<file path="src/rtl/alu_pkg.sv">
// Shared opcode map and FSM state encoding for the sequential ALU.
package alu_pkg;

  localparam logic [2:0] OP_NOT = 3'b000;
  localparam logic [2:0] OP_OR  = 3'b001;
  localparam logic [2:0] OP_XOR = 3'b010;
  localparam logic [2:0] OP_AND = 3'b011;
  localparam logic [2:0] OP_MUL = 3'b100;
  localparam logic [2:0] OP_ADD = 3'b101;
  localparam logic [2:0] OP_SUB = 3'b110;
  localparam logic [2:0] OP_RSV = 3'b111;

  typedef enum logic [1:0] {
    ST_IDLE = 2'b00,
    ST_MUL  = 2'b01,
    ST_DONE = 2'b10
  } alu_state_t;

endpackage

</file>
<file path="src/rtl/alu_shift_mul.sv">
// Iterative unsigned shift-add multiplier: one partial product per cycle, H cycles per product.
module alu_shift_mul #(
  parameter int H = 4
) (
  input  logic           clk,
  input  logic           rst,
  input  logic           start,
  input  logic [H-1:0]   a,
  input  logic [H-1:0]   b,
  output logic           busy,
  output logic           done,
  output logic [2*H-1:0] product
);

  localparam int CW = (H > 1) ? $clog2(H) : 1;

  logic [2*H-1:0] r_mcand;
  logic [H-1:0]   r_mplier;
  logic [2*H-1:0] r_accum;
  logic [CW-1:0]  r_count;
  logic           r_busy;
  logic [2*H-1:0] w_partial;
  logic [2*H-1:0] w_accumNext;

  // product reflects the step being taken this cycle, so the owner can capture it on the final step
  assign w_partial   = r_mplier[0] ? r_mcand : '0;
  assign w_accumNext = r_accum + w_partial;
  assign product     = w_accumNext;
  assign busy        = r_busy;
  assign done        = r_busy && (r_count == CW'(H - 1));

  always_ff @(posedge clk) begin
    if (rst) begin
      r_mcand  <= '0;
      r_mplier <= '0;
      r_accum  <= '0;
      r_count  <= '0;
      r_busy   <= 1'b0;
    end else if (start) begin
      r_mcand  <= {{H{1'b0}}, a};
      r_mplier <= b;
      r_accum  <= '0;
      r_count  <= '0;
      r_busy   <= 1'b1;
    end else if (r_busy) begin
      r_accum  <= w_accumNext;
      r_mcand  <= r_mcand << 1;
      r_mplier <= r_mplier >> 1;
      r_count  <= r_count + 1'b1;
      if (done) r_busy <= 1'b0;
    end
  end

endmodule

</file>
<file path="src/rtl/alu_seq.sv">
// Sequential WIDTH-bit ALU with valid/ready handshakes, registered result and status flags.
module alu_seq
  import alu_pkg::*;
#(
  parameter int WIDTH = 8
) (
  input  logic             clk,
  input  logic             rst,
  input  logic             in_valid,
  output logic             in_ready,
  input  logic [WIDTH-1:0] a,
  input  logic [WIDTH-1:0] b,
  input  logic [2:0]       opcode,
  output logic             out_valid,
  input  logic             out_ready,
  output logic [WIDTH-1:0] result,
  output logic             flag_z,
  output logic             flag_n,
  output logic             flag_c,
  output logic             flag_v
);

  localparam int H = WIDTH / 2;

  alu_state_t       r_state;
  alu_state_t       w_nextState;
  logic [WIDTH-1:0] r_result;
  logic             r_z, r_n, r_c, r_v;

  logic [WIDTH:0]   w_sum;
  logic [WIDTH:0]   w_diff;
  logic             w_load;
  logic [WIDTH-1:0] w_result;
  logic             w_c, w_v;
  logic             w_mulStart;
  logic             w_mulBusy;
  logic             w_mulDone;
  logic [WIDTH-1:0] w_mulProduct;

  alu_shift_mul #(.H(H)) u_mul (
    .clk     (clk),
    .rst     (rst),
    .start   (w_mulStart),
    .a       (a[H-1:0]),
    .b       (b[H-1:0]),
    .busy    (w_mulBusy),
    .done    (w_mulDone),
    .product (w_mulProduct)
  );

  // The extra top bit of the difference is the unsigned borrow
  assign w_sum  = {1'b0, a} + {1'b0, b};
  assign w_diff = {1'b0, a} - {1'b0, b};

  always_comb begin
    w_nextState = r_state;
    w_load      = 1'b0;
    w_result    = '0;
    w_c         = 1'b0;
    w_v         = 1'b0;
    w_mulStart  = 1'b0;
    case (r_state)
      ST_IDLE: begin
        if (in_valid) begin
          if (opcode == OP_MUL) begin
            w_mulStart  = 1'b1;
            w_nextState = ST_MUL;
          end else begin
            w_load      = 1'b1;
            w_nextState = ST_DONE;
            case (opcode)
              OP_NOT: w_result = ~a;
              OP_OR:  w_result = a | b;
              OP_XOR: w_result = a ^ b;
              OP_AND: w_result = a & b;
              OP_ADD: begin
                w_result = w_sum[WIDTH-1:0];
                w_c      = w_sum[WIDTH];
                w_v      = (a[WIDTH-1] == b[WIDTH-1]) && (w_sum[WIDTH-1] != a[WIDTH-1]);
              end
              OP_SUB: begin
                w_result = w_diff[WIDTH-1:0];
                w_c      = w_diff[WIDTH];
                w_v      = (a[WIDTH-1] != b[WIDTH-1]) && (w_diff[WIDTH-1] != a[WIDTH-1]);
              end
              default: w_result = '0;
            endcase
          end
        end
      end
      ST_MUL: begin
        if (w_mulDone) begin
          w_load      = 1'b1;
          w_result    = w_mulProduct;
          w_nextState = ST_DONE;
        end else if (!w_mulBusy) begin
          w_nextState = ST_IDLE;
        end
      end
      ST_DONE: begin
        if (out_ready) w_nextState = ST_IDLE;
      end
      default: w_nextState = ST_IDLE;
    endcase
  end

  always_ff @(posedge clk) begin
    if (rst) begin
      r_state  <= ST_IDLE;
      r_result <= '0;
      r_z      <= 1'b0;
      r_n      <= 1'b0;
      r_c      <= 1'b0;
      r_v      <= 1'b0;
    end else begin
      r_state <= w_nextState;
      if (w_load) begin
        r_result <= w_result;
        r_z      <= (w_result == '0);
        r_n      <= w_result[WIDTH-1];
        r_c      <= w_c;
        r_v      <= w_v;
      end
    end
  end

  assign in_ready  = (r_state == ST_IDLE);
  assign out_valid = (r_state == ST_DONE);
  assign result    = r_result;
  assign flag_z    = r_z;
  assign flag_n    = r_n;
  assign flag_c    = r_c;
  assign flag_v    = r_v;

endmodule

</file>
<file path="config.mk">
export PLATFORM = ihp-sg13g2
export DESIGN_NAME = alu_seq
export DESIGN_NICKNAME = d
export VERILOG_FILES = /design/src/rtl/alu_pkg.sv /design/src/rtl/alu_shift_mul.sv /design/src/rtl/alu_seq.sv
export SDC_FILE = /design/constraint.sdc
export NUM_CORES = 1
export LEC_CHECK = 0
export ABC_AREA = 1
export BUFFER_PORTS_ARGS = -buffer_cell sg13g2_buf_2
export CAP_MARGIN = 20
export CORE_ASPECT_RATIO = 0.75
export CORE_UTILIZATION = 50
export DETAILED_ROUTE_END_ITERATION = 6
export PLACE_DENSITY = 0.79
export SYNTH_ARGS = -nofsm -noshare
export SYNTH_HDL_FRONTEND = slang
export SYNTH_SLANG_ARGS = --single-unit
</file>
<file path="constraint.sdc">
create_clock -name clk -period 1.85 [get_ports clk]
set_clock_uncertainty 0.2 [all_clocks]
set_input_delay 0.0925 -clock clk [delete_from_list [all_inputs] [get_ports clk]]
set_output_delay 0.0925 -clock clk [all_outputs]
set_load 0.005 [all_outputs]
</file>
==> metrics <==
CP required ~1800 ps; TritonCTS clock tree built; number of global-route vias before repair 2,914; post-synthesis cell type count 25; hold path startpoint b[7]; clock latency on the worst-skew pair around 230 ps; Placement Cell Area 5570 sq um; first-pass GRT wire length ~17 mm; Initial DRC Count 140; critical path buffer and inverter count 1; Via density approximately 5.4; CTS buffer count 9; Non-Filler Instances ~530; Total Wirelength 10.2 mm; share of the core filled with cells ~64%; Pwr Total 1.74 mW; ANT nets after route 0; vias 2,877; reg-to-reg endpoint flag_z; total gr overflow 0; Clk pin slew, worst setup/hold paths around 40 ps; GP Congestion between 0.5 and 0.6; HPWL after DPL approximately 8.3 mm; Die ar. about 18,000 sq um; dpl ws -59.4 ps; final slew viol count 0; Root Driver buf_4; area grow syn2layout 25.1%; Leak 231 nW; r2r setup slk about 60 ps; Post-layout nets around 550; DIE WIDTH approximately 150 um; initial antenna violation count 0; Clock Path Buffers 2; placed cell count ~500; DRC viols 0; count of final hold-check violations 0; Final Cell Area slightly above 6000 sq um; Final WS setup around 60 ps; register area around 1800 sq um; number of diodes 0; Die Ht ~120 um; cell area after synthesis ~4800 sq um; Worst-Margin Slew approximately 340 ps; crit path DAT around 1700 ps; Crit Path Class reg2reg; worst path cell trace nand2_2, xnor2_1, nand2_1, o21ai_1, buf_1, xnor2_1, nand2b_1, nand2_2, nor2_1, nand2_1, nor2_2, nand3_1, nor2_1, nand3_1, a21oi_1; pins over their fanout limit 0; Reg2Reg Depth 15; wire per inst 19.4 um; Worst setup SP type flip-flop; Crit Path Max Fanout 4; core area 9380 sq um; slew margin rel. about 87%; # IOs 37; CP peak stage delay roughly 220 ps; Pwr per Cell Area ~290 nW/um^2; Multi-input gate area approximately 2800 sq um; largest net degree at the start of global routing 9; clk sink count 36; Max-cap violations 0; TritonRoute pass-1 iters 4; status complete, no violations; HP Class in2reg; gr usage total slightly above 8%; Fillers about 530; maximum operating frequency 559 MHz; worst hold path depth 6; maximum VDD drop 4.40 mV; min Tclk post-route around 1800 ps; Avg Synthesized Cell Area 11.9 sq um; Port-buffer cells 36; Ys Warns 1; Hold Crit Endpoint flag_v; Critical-path top delay cell dfrbpq_2; share of cells above drive strength 1 15.0%; Worst setup EP type flip-flop; gate count of the mapped netlist about 410; top cell family by delay on the critical path simple AND/OR/NAND/NOR gates; period utilization 96.8%; Synth Register Bits 36; H-Tree Level Count 3; register area share after synthesis a little over a third; Initial Utilization between 50% and 60%; tap cells 0; final setup fails 0; R2R Path Start u_mul.r_mplier[0]; row count 22
-- sequential cells by signal, indices dropped and copies added (netlist names), 2 cells and up --
signal and cells:
u_mul.r_mplier 4, r_state 2, u_mul.r_count 2, u_mul.r_mcand 8, u_mul.r_accum 8, result 8
-- layout by cell type, fill, tap and decap left out, types with 21 or more instances in the layout --
cell	n
buf_1	33
nand2_1	81
o21ai_1	27
tiehi	36
nand3_1	37
buf_2	38
nor2_1	42
inv_1	51
dfrbpq_1	35
a21oi_1	41
nand2_2	21
-- cell type report --
class / count / share of cell area [%]
inverter: 49 / 4.48
clock inverter: 4 / 0.361
timing repair buffer: 83 / 13.0
sequential: 36 / 29.3
clock buffer: 9 / 2.16
multi-input combinational: 311 / 46.4
tie: 36 / 4.33
-- tightest hold or removal path: cells and delay by family --
family                 cells  cell delay [ps]
AOI/OAI and AO/OA          3              200
buffers and inverters      1               70
and+or+nand+nor            2               90
-- worst max-delay path by stage --
stage / depth (start not counted) / from / to
finish: 15 / u_mul.r_mplier[0] / flag_z
global route: 16 / u_mul.r_mplier[0] / flag_z
detailed placement: 20 / a[1] / flag_z
CTS: 15 / u_mul.r_mcand[0] / flag_z
global placement: 21 / a[1] / result[7]
floorplan: 15 / u_mul.r_count[0] / flag_z
-- cell usage after synthesis --
cell type / instances / share of area, %
a21o_1: 2 / 0.53
a21oi_1: 41 / 7.7
a221oi_1: 5 / 1.5
a22oi_1: 6 / 1.3
and3_1: 1 / 0.26
buf_1: 8 / 1.2
dfrbpq_1: 36 / 37
inv_1: 47 / 5.3
inv_2: 2 / 0.30
nand2_1: 97 / 15
nand2_2: 5 / 1.1
nand2b_1: 14 / 2.6
nand3_1: 37 / 7.0
nand3b_1: 2 / 0.53
nand4_1: 2 / 0.45
nor2_1: 44 / 6.6
nor2_2: 1 / 0.23
nor2b_1: 9 / 1.7
nor2b_2: 1 / 0.26
nor3_1: 3 / 0.56
nor4_2: 1 / 0.45
o21ai_1: 27 / 5.1
tiehi: 1 / 0.15
xnor2_1: 9 / 2.7
xor2_1: 4 / 1.2
-- cells by family after synthesis --
kind of cell	after synthesis	synth area share [%]
compound gates	81	16.2
simple gates	217	36.4
xor+xnor	13	3.91
buf+inv	57	6.81
flops	36	36.6
other cells	1	0.150
-- where the power goes --
part / internal [mW] / switching, mW
Sequential: 1.09 / 0.0136
Clock: 0.184 / 0.185
Combinational: 0.109 / 0.160
Total: 1.38 / 0.359
-- through the flow --
step                      setup TNS [ps]  hold slack, ps
after floorplan                        0            4.02
after global placement                 0            93.9
after detailed placement            -114             101
after CTS                              0            30.0
after global routing               -80.1            59.2
final                                  0            44.1
-- metal layers --
layer   global-route usage [%]  up-vias  wire length, um
Metal5                       0        -                0
Metal4                       0        0              462
Metal3                    14.1       77             4850
Metal2                    18.8     1244             4930
Metal1                       -     1556                -
-- timing repair --
action,in CTS,in global routing
resized for setup,0,24
hold endpoints to repair,14,0
hold buffers,11,0
endpoints found under the setup margin,0,3
setup buffers,0,5
(Power assumes the default switching activity.)
